File: config.mk
export PLATFORM = asap7
export DESIGN_NAME = tt_um_serial_subtractor_flat
export DESIGN_NICKNAME = d
export VERILOG_FILES = /design/src/rtl/tt_um_serial_subtractor_if.sv /design/src/rtl/tt_um_serial_subtractor.sv /design/src/flat_wrapper.sv
export SDC_FILE = /design/constraint.sdc
export NUM_CORES = 1
export LEC_CHECK = 0
export BUFFER_PORTS_ARGS = -buffer_cell BUFx2_ASAP7_75t_R
export CAP_MARGIN = 0
export CORE_UTILIZATION = 55
export CORNER = BC
export CTS_CLUSTER_DIAMETER = 25
export DETAILED_ROUTE_END_ITERATION = 10
export GPL_ROUTABILITY_DRIVEN = 0
export PLACE_DENSITY_LB_ADDON = 0.15
export SETUP_SLACK_MARGIN = 10.0
export SYNTH_ARGS = -nofsm -noshare
export SYNTH_HDL_FRONTEND = slang
export SYNTH_SLANG_ARGS = --single-unit
File: constraint.sdc
# times in ps, capacitances in fF
create_clock -name clk -period 190 [get_ports clk]
set_input_delay 28.5 -clock clk [delete_from_list [all_inputs] [get_ports clk]]
set_output_delay 28.5 -clock clk [all_outputs]
set_load 0.5 [all_outputs]
File: src/rtl/tt_um_serial_subtractor_if.sv
// Tiny Tapeout tile bus for the serial subtractor: operand/control inputs, result/status outputs.
interface tt_um_serial_subtractor_if;
  logic [7:0] ui_in;
  logic [7:0] uio_in;
  logic [7:0] uo_out;
  logic [7:0] uio_out;
  logic [7:0] uio_oe;

  modport master (
    output ui_in,
    output uio_in,
    input  uo_out,
    input  uio_out,
    input  uio_oe
  );

  modport slave (
    input  ui_in,
    input  uio_in,
    output uo_out,
    output uio_out,
    output uio_oe
  );
endinterface

File: src/rtl/tt_um_serial_subtractor.sv
// Multi-cycle borrow-chained subtractor, STEP bits per clock, computing A - B - borrow_in.
// Optional macro SUB_OVF_FLAG_EN adds a registered two's-complement overflow flag on uio_out[4].
module tt_um_serial_subtractor #(
  parameter int unsigned STEP = 1
) (
  input  logic                            clk,
  input  logic                            rst_n,
  input  logic                            ena,
  tt_um_serial_subtractor_if.slave        bus
);

  localparam int unsigned NSTEPS = 8 / STEP;
  localparam int unsigned CW     = (NSTEPS > 1) ? $clog2(NSTEPS) : 1;
  localparam logic [CW-1:0] LAST = CW'(NSTEPS - 1);

  typedef enum logic [1:0] {IDLE, RUN, DONE} state_t;
  state_t state, state_d;

  logic [7:0]    a_reg, b_reg;
  logic [7:0]    a_w, b_w, res_w;
  logic [7:0]    res_q;
  logic [CW-1:0] cnt;
  logic          brw, borrow_q;
  logic          ld_a_q, ld_b_q, start_q;
  logic          ld_a_edge, ld_b_edge, start_edge, last_step;
  logic [STEP:0] step_diff;
  logic [7:0]    res_next;
  logic          ovf_bit;
  logic          unused_uio;

  assign unused_uio = &{1'b0, bus.uio_in[7:4]};

  assign ld_a_edge  = bus.uio_in[0] & ~ld_a_q;
  assign ld_b_edge  = bus.uio_in[1] & ~ld_b_q;
  assign start_edge = bus.uio_in[2] & ~start_q;
  assign last_step  = (cnt == LAST);

  // One STEP-wide slice; the extra top bit is the borrow out of the slice.
  assign step_diff = {1'b0, a_w[STEP-1:0]} - {1'b0, b_w[STEP-1:0]} - (STEP+1)'(brw);
  assign res_next  = 8'({step_diff[STEP-1:0], res_w} >> STEP);

  always_ff @(posedge clk or negedge rst_n) begin
    if (!rst_n) state <= IDLE;
    else        state <= state_d;
  end

  always_comb begin
    state_d = state;
    if (ena) begin
      case (state)
        IDLE, DONE: if (start_edge) state_d = RUN;
        RUN:        if (last_step)  state_d = DONE;
        default:    state_d = IDLE;
      endcase
    end
  end

  always_ff @(posedge clk or negedge rst_n) begin
    if (!rst_n) begin
      a_reg    <= '0;
      b_reg    <= '0;
      a_w      <= '0;
      b_w      <= '0;
      res_w    <= '0;
      res_q    <= '0;
      cnt      <= '0;
      brw      <= 1'b0;
      borrow_q <= 1'b0;
      ld_a_q   <= 1'b0;
      ld_b_q   <= 1'b0;
      start_q  <= 1'b0;
    end else if (ena) begin
      ld_a_q  <= bus.uio_in[0];
      ld_b_q  <= bus.uio_in[1];
      start_q <= bus.uio_in[2];
      if (state == RUN) begin
        a_w   <= a_w >> STEP;
        b_w   <= b_w >> STEP;
        res_w <= res_next;
        brw   <= step_diff[STEP];
        cnt   <= cnt + CW'(1);
        if (last_step) begin
          res_q    <= res_next;
          borrow_q <= step_diff[STEP];
        end
      end else if (start_edge) begin
        a_w   <= a_reg;
        b_w   <= b_reg;
        brw   <= bus.uio_in[3];
        res_w <= '0;
        cnt   <= '0;
      end else begin
        if (ld_a_edge) a_reg <= bus.ui_in;
        if (ld_b_edge) b_reg <= bus.ui_in;
      end
    end
  end

`ifdef SUB_OVF_FLAG_EN
  logic ovf_q;

  // Operand sign bits come from A_reg/B_reg, which cannot change while running.
  always_ff @(posedge clk or negedge rst_n) begin
    if (!rst_n) begin
      ovf_q <= 1'b0;
    end else if (ena && state == RUN && last_step) begin
      ovf_q <= (a_reg[7] ^ b_reg[7]) & (res_next[7] ^ a_reg[7]);
    end
  end

  assign ovf_bit    = ovf_q;
  assign bus.uio_oe = 8'b1111_0000;
`else
  assign ovf_bit    = 1'b0;
  assign bus.uio_oe = 8'b1110_0000;
`endif

  assign bus.uo_out  = res_q;
  assign bus.uio_out = {state == RUN, state == DONE, borrow_q, ovf_bit, 4'b0000};

endmodule

File: src/flat_wrapper.sv
// flat-port wrapper written by rule: the top's interface ports become plain ports
module tt_um_serial_subtractor_flat 
#(
  parameter int unsigned STEP = 1
)
  (clk, rst_n, ena, bus_ui_in, bus_uio_in, bus_uo_out, bus_uio_out, bus_uio_oe);
  tt_um_serial_subtractor_if bus_i ();
  input  logic clk;
  input  logic rst_n;
  input  logic ena;
  input wire logic [$bits(bus_i.ui_in)-1:0] bus_ui_in;
  input wire logic [$bits(bus_i.uio_in)-1:0] bus_uio_in;
  output wire logic [$bits(bus_i.uo_out)-1:0] bus_uo_out;
  output wire logic [$bits(bus_i.uio_out)-1:0] bus_uio_out;
  output wire logic [$bits(bus_i.uio_oe)-1:0] bus_uio_oe;
  assign bus_i.ui_in = bus_ui_in;
  assign bus_i.uio_in = bus_uio_in;
  assign bus_uo_out = bus_i.uo_out;
  assign bus_uio_out = bus_i.uio_out;
  assign bus_uio_oe = bus_i.uio_oe;
  tt_um_serial_subtractor #(.STEP(STEP)) u_core (.clk(clk), .rst_n(rst_n), .ena(ena), .bus(bus_i));
endmodule
==> flow_metrics.tcl, run 1 <==
set metrics [dict create \
    final_cells 433 \
    wl_per_cell_um 1.66 \
    rows 31 \
    slew_headroom 0.744 \
    yosys_warnings 1 \
    via_per_inst 6.31 \
    vdd_drop_max_v 0.00802 \
    wl_m3_um 335 \
    fillCellCount 387 \
    dr.pass1.iters 2 \
    dpl.hpwl_um 493 \
    start_kind "flop" \
    setup_tns_ps 0 \
    fmax_mhz 5670 \
    grtUsagem2 0.197 \
    crit_fanout 5 \
    clk_path_buf_depth 2 \
    htreeDepth 3 \
    rsz0062_at_grt "yes" \
    critPathBufInv 4 \
    async_reset_ff_frac 1.00 \
    cts_tree "done" \
    fin_skew_ps 3.92 \
    synth_area_leaders "DFFASRHQNx1 (53%), AO21x1 (11%), OAI21x1 (5.4%), NOR2x1 (4.3%), BUFx2 (3.6%)" \
    yosys.area.top_type "DFFASRHQNx1" \
    fin_util 0.691 \
    drt_iter0_drc 67 \
    clk_pin_slew_ps 21 \
    slowest_delay_ps 47 \
    io-pin-count 43 \
    regToRegStartpoint "u_core.cnt[2]" \
    grt_use_total 0.0840 \
    design_area_um2 49.4 \
    tightest_slew_ps 81.8 \
    yosysSeqAreaShare 0.530 \
    outcome "finished clean" \
    ys_ff_latch 57 \
    grt.busiest_layer "M2" \
    cts_buffers 9 \
    nNetsFinal 387 \
    grt_pass1_wl_um 1200 \
    synth.distinct_cells 32 \
    wl_m2_um 273 \
    coreArea_um2 71.4 \
    grt_max_degree 34 \
    wl_um 717 \
    placed_cells 398 \
    syn_to_final_growth_pct 21.1 \
    grt_use_m4 0.0279 \
    die_area_um2 113 \
    power.density_nw_per_um2 42200 \
    dr_wl_m4_um 81 \
    syn-cell-area_um2 40.8 \
    grt_pass1_vias 2582 \
    finalMaxSlewViolations 0 \
    placed_area_um2 45.8 \
    crit_type "flop to output pin" \
    path_cells "BUFx6f > INVx2 > NAND2x2 > INVx3 > BUFx2" \
    drcViolationCount 0 \
    drive_above_1_share 0.264 \
    cp.arrival_ps 148 \
    maxCapViolCount 0 \
    hold_ws_ps 3.78 \
    fin_crit_ps 176 \
    globalRouteOverflowTotal 0 \
    synth_area_per_cell_um2 0.156 \
    setup_viol_count_final 0 \
    m3_usage 0.154 \
    die_y_um 10.6 \
    cp_slowest_cell "DFFASRHQNx1" \
    start_util 0.571 \
    final-hold-violation-count 0 \
    insertedDiodeCount 0 \
    synthFlopType "DFFASRHQNx1" \
    critPathTopFamily "flip-flops" \
    antenna_left 0 \
    cts-root-buf "BUFx2" \
    cts.sinks 57 \
    num_vias 2731 \
    hp-class "input pin to asynchronous set/reset pin" \
    fp.dieW_um 10.6 \
    startpoint "u_core.state[0]" \
    clock_latency_ps 44 \
    syn_inst 262 \
    required_ps 162 \
    post-route-period-util 0.928 \
    power.leakage_nw 22.7 \
    port_buffers 25 \
    end_kind "output pin" \
    synth_top_area_frac 0.530 \
]
worst paths after layout:
kind	end	slack [ps]	depth (start not counted)
worst max-delay path	bus_uio_out[7]	14	5
worst min-delay path	u_core.cnt[1]	4	2
worst max register to register	u_core.borrow_q	15	4
worst min register to register	u_core.a_w[7]	38	1
max in group asynchronous	u_core.b_w[4]	126	3
min in group clk	u_core.ld_a_q	6	2
report_power, final:
group          internal (W)  leakage (nW)  switching, W
clock network      0.000189          1.24      0.000161
registers          0.000713          6.59      0.000147
logic              0.000465          14.8      0.000410
total               0.00137          22.7      0.000718
cells in the final DEF, fill, tap and decap left out, drive strengths merged:
cell        n
OA21        2
AO221       1
AND4        2
FA          1
AO21       50
OAI21      19
NOR2       21
AOI21       8
AO32        1
AND2       10
BUF        70
OR4         3
OR5         1
NAND2       6
OAI22       7
AND3       16
TIEHI      60
OA211       4
DFFASRHQN  57
TIELO      10
INV        19
OR3         3
cells by family after synthesis:
logic type / count (synthesis) / share of synthesized area
AO/OA/AOI/OAI: 92 / 0.233
adder cells (fa/ha/maj): 1 / 0.00501
buffers and inverters: 48 / 0.0872
flip-flops: 57 / 0.530
other: 2 / 0.00215
AND/OR/NAND/NOR: 62 / 0.143
repair_timing:
item	CTS	global route
hold buffers	12	0
setup buffers	4	4
endpoints found under the setup margin	6	17
endpoints found under the hold margin	43	0
resized for setup	4	4
pin swaps	0	2
cells in the mapped netlist, drive strengths merged (2+ instances only):
library cell	number
DFFASRHQN	57
AO21	50
BUF	30
NOR2	21
OAI21	19
INV	18
AND3	16
AND2	10
AOI21	8
OAI22	7
NAND2	6
OA211	4
OR3	3
OR4	3
AND4	2
OA21	2
stage by stage:
step           power [W]  setup slack, ps
2_1_floorplan    0.00157             20.1
3_3_place_gp     0.00169             13.4
3_5_place_dp     0.00170             12.2
4_1_cts          0.00207             8.87
5_1_grt          0.00216             7.07
6_report         0.00209             13.8
routing by layer:
| layer | vias up | share of wire |
|---|---|---|
| M6 | 0 | 0 |
| M1 | 1015 | - |
| M4 | 27 | 0.11 |
| M2 | 1527 | 0.38 |
| M7 | - | 0 |
| M5 | 0 | 0.036 |
| M3 | 162 | 0.47 |
worst reg2reg max path, delay by kind of cell (launching register included):
family             cells  stage delay [ps]
DFF                    1               50
and+or+nand+nor        3              103
AOI/OAI and AO/OA      1                8
final cells by class:
cell class | instances | area (µm²) | area share
Sequential cell | 57 | 21.6 | 0.438
Multi-Input combinational cell | 155 | 15.6 | 0.316
Timing Repair Buffer | 56 | 4.78 | 0.0969
Tie cell | 70 | 3.06 | 0.0620
Tap cell | 62 | 1.81 | 0.0366
Clock buffer | 14 | 1.55 | 0.0313
Inverter | 18 | 0.889 | 0.0180
Clock inverter | 1 | 0.0729 | 0.00148
Power figures use the tool's default switching activity.
==> inputs of run 2 (changes only) <==
--- a/config.mk
+++ b/config.mk
@@ -7,7 +7,9 @@
 export LEC_CHECK = 0
 export BUFFER_PORTS_ARGS = -buffer_cell BUFx2_ASAP7_75t_R
 export CAP_MARGIN = 0
-export CORE_UTILIZATION = 55
+export CELL_PAD_IN_SITES_DETAIL_PLACEMENT = 0
+export CELL_PAD_IN_SITES_GLOBAL_PLACEMENT = 1
+export CORE_UTILIZATION = 47
 export CORNER = BC
 export CTS_CLUSTER_DIAMETER = 25
 export DETAILED_ROUTE_END_ITERATION = 10
==> run 2 against run 1 <==
Effect of this change: worst hold slack gained 0.81 ps; count of clock-buffer cells in the layout grew 2; core utilization shrank 10 points; fmax grew 0.81%; sequential cell count is the same; sequential power is essentially flat; combinational power grew 1%; register-to-register slack is essentially flat; clock skew shrank 0.27 ps; critical path depth shrank 1.
==> flow_metrics.tcl, run 2 (synthesis gave the netlist of run 1 again) <==
set metrics [dict create \
    outcome "finished clean" \
    drt_iter0_drc 38 \
    power.density_nw_per_um2 42500 \
    setup_tns_ps 0 \
    end_kind "output pin" \
    start_util 0.478 \
    cp.arrival_ps 146 \
    reg2regPathDepth 4 \
    insertedDiodeCount 0 \
    globalRouteOverflowTotal 0 \
    antenna_left 0 \
    post-route-period-util 0.920 \
    drive_above_1_share 0.278 \
    required_ps 162 \
    fin_util 0.588 \
    final_cell_mix "TIEHIx1 (60), DFFASRHQNx1 (57), AO21x1 (49)" \
    finalMaxSlewViolations 0 \
    dpl.hpwl_um 511 \
    crit_fanout 4 \
    critPathTopFamily "flip-flops" \
    rsz0062_at_grt "yes" \
    fp.dieW_um 11.3 \
    cts-root-buf "BUFx2" \
    htreeDepth 3 \
    via_per_inst 6.09 \
    critPathBufInv 3 \
    r2r_end "u_core.borrow_q" \
    clock_latency_ps 44 \
    rrSetupSlack_ps 16 \
    cts_tree "done" \
    vdd_drop_max_v 0.00840 \
    nNetsFinal 393 \
    clk_pin_slew_ps 22 \
    drcViolationCount 0 \
    cts_buffers 9 \
    final_common_cell "TIEHIx1" \
    rows 34 \
    crit_type "flop to output pin" \
    wl_um 716 \
    die_y_um 11.3 \
    grt_pass1_wl_um 1190 \
    fmax_mhz 5720 \
    power.leakage_nw 23.2 \
    cts.sinks 57 \
    path_cells "BUFx3 > BUFx6f > AND2x4 > BUFx3" \
    clk_path_buf_depth 2 \
    slew_headroom 0.806 \
    wl_per_cell_um 1.61 \
    fin_skew_ps 3.64 \
    regToRegStartpoint "u_core.cnt[2]" \
    die_area_um2 128 \
    maxCapViolCount 0 \
    dr.pass1.iters 4 \
    num_vias 2715 \
    hp-class "input pin to asynchronous set/reset pin" \
    slowest_delay_ps 46 \
    crit_path_frequent_cell "BUFx3" \
    fillCellCount 497 \
    fin_crit_ps 175 \
    coreArea_um2 85.3 \
    setup_viol_count_final 0 \
    io-pin-count 43 \
    cp_slowest_cell "DFFASRHQNx1" \
    grt_pass1_vias 2571 \
    final-hold-violation-count 0 \
    grt_use_total 0.0747 \
    start_kind "flop" \
    grt_max_degree 28 \
    port_buffers 25 \
    syn_to_final_growth_pct 23.0 \
    tightest_slew_ps 62.2 \
]
[run 2: cell count changes in the layout (fill, tap and decap cells not counted)]
| cell | delta |
|---|---|
| BUFx3 | +7 |
| BUFx2 | +1 |
| INVx2 | -1 |
| BUFx12 | +1 |
| BUFx12f | -1 |
[run 2: final cells by class]
class | instances | area (µm²) | share of cell area
clock buffers | 16 | 1.85 | 0.0369
flip-flops and latches | 57 | 21.6 | 0.431
repair buffers | 62 | 5.13 | 0.102
tie cells | 70 | 3.06 | 0.0611
well taps | 68 | 1.98 | 0.0395
inverters | 18 | 0.904 | 0.0180
multi-input cells | 155 | 15.6 | 0.311
[run 2: worst reg2reg max path, delay by kind of cell, from the launching register on]
kind | cells | stage delay (ps)
flops | 1 | 51
simple gates | 3 | 102
compound gates | 1 | 8
[run 2: worst max-delay path by stage]
stage                                from                   end  slack [ps]  cells past startpoint
after CTS                 u_core.state[0]        bus_uio_out[6]           9                      4
final                     u_core.state[0]        bus_uio_out[6]          15                      4
after global routing      u_core.state[0]        bus_uio_out[6]           8                      4
after floorplan             u_core.cnt[0]  u_core.bus.uo_out[6]          20                      5
after global placement      u_core.cnt[2]       u_core.borrow_q          15                      4
after detailed placement    u_core.cnt[2]  u_core.bus.uo_out[5]          12                      4
[run 2: through the flow]
step,power (W),cell area (µm²),worst slack (ps),instances,hold slack [ps]
2_1_floorplan,0.00157,43.8,20.1,330,11.6
3_3_place_gp,0.00170,46.2,15.0,407,33.9
3_5_place_dp,0.00171,46.2,12.2,407,34.0
4_1_cts,0.00211,49.5,9.22,440,4.83
5_1_grt,0.00221,50.1,8.36,446,3.13
6_report,0.00213,50.1,15.2,446,4.58
[run 2: report_power, final]
part           total [W]  internal [W]  switching, W
logic           0.000884      0.000474      0.000410
clock network   0.000387      0.000228      0.000159
registers       0.000858      0.000713      0.000146
total            0.00213       0.00141      0.000715
[run 2: repair_timing]
| item | 4_1_cts | 5_1_grt |
|---|---|---|
| setup endpoints to repair | 3 | 2 |
| gates resized for setup | 4 | 6 |
| pin swaps | 1 | 1 |
| setup buffers | 4 | 6 |
| endpoints found under the hold margin | 32 | 0 |
| hold buffers | 13 | 0 |
[run 2: metal layers]
| metal | GRT usage | vias to the layer above | wire, µm | part of all wire |
|---|---|---|---|---|
| M7 | 0 | - | 0 | 0 |
| M6 | 0 | 0 | 0 | 0 |
| M5 | 0.0340 | 0 | 31 | 0.043 |
| M4 | 0.0254 | 34 | 56 | 0.078 |
| M3 | 0.137 | 128 | 336 | 0.47 |
| M2 | 0.176 | 1525 | 292 | 0.41 |
| M1 | - | 1028 | - | - |
==> inputs of run 3 (changes only) <==
--- a/config.mk
+++ b/config.mk
@@ -9,7 +9,7 @@
 export CAP_MARGIN = 0
 export CELL_PAD_IN_SITES_DETAIL_PLACEMENT = 0
 export CELL_PAD_IN_SITES_GLOBAL_PLACEMENT = 1
-export CORE_UTILIZATION = 47
+export CORE_UTILIZATION = 51
 export CORNER = BC
 export CTS_CLUSTER_DIAMETER = 25
 export DETAILED_ROUTE_END_ITERATION = 10
==> constraint.sdc (replaced) <==
# times in ps, capacitances in fF
create_clock -name clk -period 219 [get_ports clk]
set_input_delay 32.85 -clock clk [delete_from_list [all_inputs] [get_ports clk]]
set_output_delay 32.85 -clock clk [all_outputs]
set_load 0.5 [all_outputs]
==> run 3 against run 2 <==
Effect of this change: combinational power is 19% lower; register-to-register slack improved by 18 ps; via count down 3.1%; critical path depth did not move; die area shrank 6.5%; count of clock-buffer cells in the layout decreased by 2; clock skew down 0.27 ps; core utilization rose by 3.0 points.
==> flow_metrics.tcl, run 3 (synthesis gave the netlist of run 1 again) <==
set metrics [dict create \
    fin_skew_ps 3.37 \
    setup_viol_count_final 0 \
    globalRouteOverflowTotal 0 \
    insertedDiodeCount 0 \
    start_util 0.530 \
    cts_buffers 9 \
    seqCellArea_um2 21.6 \
    critPathBufInv 0 \
    placed_area_um2 45.5 \
    cts_resized 0 \
    crit_fanout 17 \
    combPwrFrac 0.419 \
    path_cells "NAND2x2 > OAI21x1 > NAND2x2 > AO32x1" \
    post-route-period-util 0.844 \
    maxCapViolCount 0 \
    final_cell_mix "TIEHIx1 (60), DFFASRHQNx1 (57), AO21x1 (49)" \
    fp.dieW_um 10.9 \
    clock_power_share 0.142 \
    die_area_um2 120 \
    drive_above_1_share 0.235 \
    rsz0062_at_grt "no" \
    coreArea_um2 77.0 \
    wl_m3_um 307 \
    end_kind "flop" \
    cp_slowest_cell "DFFASRHQNx1" \
    p_sw_frac 0.351 \
    wl_per_cell_um 1.59 \
    power.leakage_nw 20.5 \
    dpl.hpwl_um 468 \
    port_buffers 25 \
    setup_tns_ps 0 \
    antenna_left 0 \
    clk_path_buf_depth 2 \
    hp-class "input pin to asynchronous set/reset pin" \
    critPathTopFamily "simple AND/OR/NAND/NOR gates" \
    cp.arrival_ps 214 \
    rows 32 \
    wl_um 669 \
    grt_max_degree 31 \
    grt_pass1_wl_um 1130 \
    slowest_delay_ps 54 \
    clock_latency_ps 43 \
    finalMaxSlewViolations 0 \
    tightest_slew_ps 93.4 \
    intPower_w 0.00111 \
    fillCellCount 429 \
    nNetsFinal 375 \
    num_vias 2631 \
    grt_use_total 0.0723 \
    htreeDepth 3 \
    clk_pin_slew_ps 19 \
    power.density_nw_per_um2 35800 \
    wl_m2_um 277 \
    syn_to_final_growth_pct 16.7 \
    crit_path_frequent_cell "NAND2x2" \
    dr.pass1.iters 3 \
    slew_headroom 0.708 \
    fin_crit_ps 185 \
    crit_type "flop to flop" \
    cts.sinks 57 \
    cts-root-buf "BUFx2" \
    required_ps 248 \
    via_per_inst 6.23 \
    p_switching_w 0.000599 \
    dr_wl_m4_um 62 \
    grt_pass1_vias 2468 \
    fmax_mhz 5410 \
    drcViolationCount 0 \
    start_kind "flop" \
    design_area_um2 47.6 \
    vdd_drop_max_v 0.00694 \
    io-pin-count 43 \
    drt_iter0_drc 78 \
    pwr-share-seq 0.439 \
    multi_input_area_um2 15.5 \
    outcome "finished clean" \
    final_common_cell "TIEHIx1" \
    cts_tree "done" \
    final-hold-violation-count 0 \
    die_y_um 10.9 \
]
run 3: path summary, 6_finish.rpt:
check                                     from               to  slack [ps]  cells after the start
worst max-delay path            u_core.start_q  u_core.res_w[7]          34                      4
worst min-delay path                     rst_n    u_core.ld_b_q         0.7                      1
worst max register to register  u_core.start_q  u_core.res_w[7]          34                      4
worst min register to register   u_core.b_w[7]    u_core.b_w[7]          38                      1
max in group asynchronous                rst_n    u_core.a_w[4]         157                      2
min in group clk                  bus_ui_in[6]  u_core.a_reg[6]           3                      2
run 3: metal layers:
metal / global-route usage / up-vias / part of all wire
M7: 0 / - / 0
M6: 0 / 0 / 0
M5: 0.0280 / 0 / 0.031
M4: 0.0273 / 25 / 0.093
M3: 0.128 / 157 / 0.46
M2: 0.175 / 1459 / 0.41
M1: - / 990 / -
run 3: stage by stage:
| stage | setup WS (ps) | cells | hold WS [ps] | total power [W] | utilization |
|---|---|---|---|---|---|
| 2_1_floorplan | 49.1 | 330 | 15.9 | 0.00137 | - |
| 3_3_place_gp | 37.1 | 397 | 38.1 | 0.00145 | 0.591 |
| 3_5_place_dp | 36.8 | 397 | 38.0 | 0.00146 | 0.591 |
| 4_1_cts | 10.8 | 412 | 0.00815 | 0.00170 | 0.608 |
| 5_1_grt | 29.4 | 422 | 0.0221 | 0.00177 | 0.618 |
| 6_report | 34.1 | 422 | 0.671 | 0.00171 | 0.618 |
run 3: power groups by stage:
| stage | clock (W) | sequential (W) | combinational (W) |
|---|---|---|---|
| after floorplan | 0 | 0.000747 | 0.000618 |
| after global placement | 0 | 0.000763 | 0.000691 |
| after detailed placement | 0 | 0.000764 | 0.000697 |
| after CTS | 0.000244 | 0.000749 | 0.000705 |
| after global routing | 0.000256 | 0.000758 | 0.000752 |
| final | 0.000242 | 0.000748 | 0.000715 |
run 3: final cells by class:
cell class	count	area share
tie	70	0.0643
tap	64	0.0392
multi-input combinational	155	0.326
sequential	57	0.454
clock buffer	14	0.0257
timing repair buffer	44	0.0720
inverter	18	0.0184
run 3: what timing repair did:
action / in CTS / in global routing
setup buffers: 1 / 2
pin swaps: 1 / 1
endpoints found under the setup margin: 1 / 1
cloned: 0 / 0
hold buffers: 0 / 8
hold endpoints to repair: 0 / 13
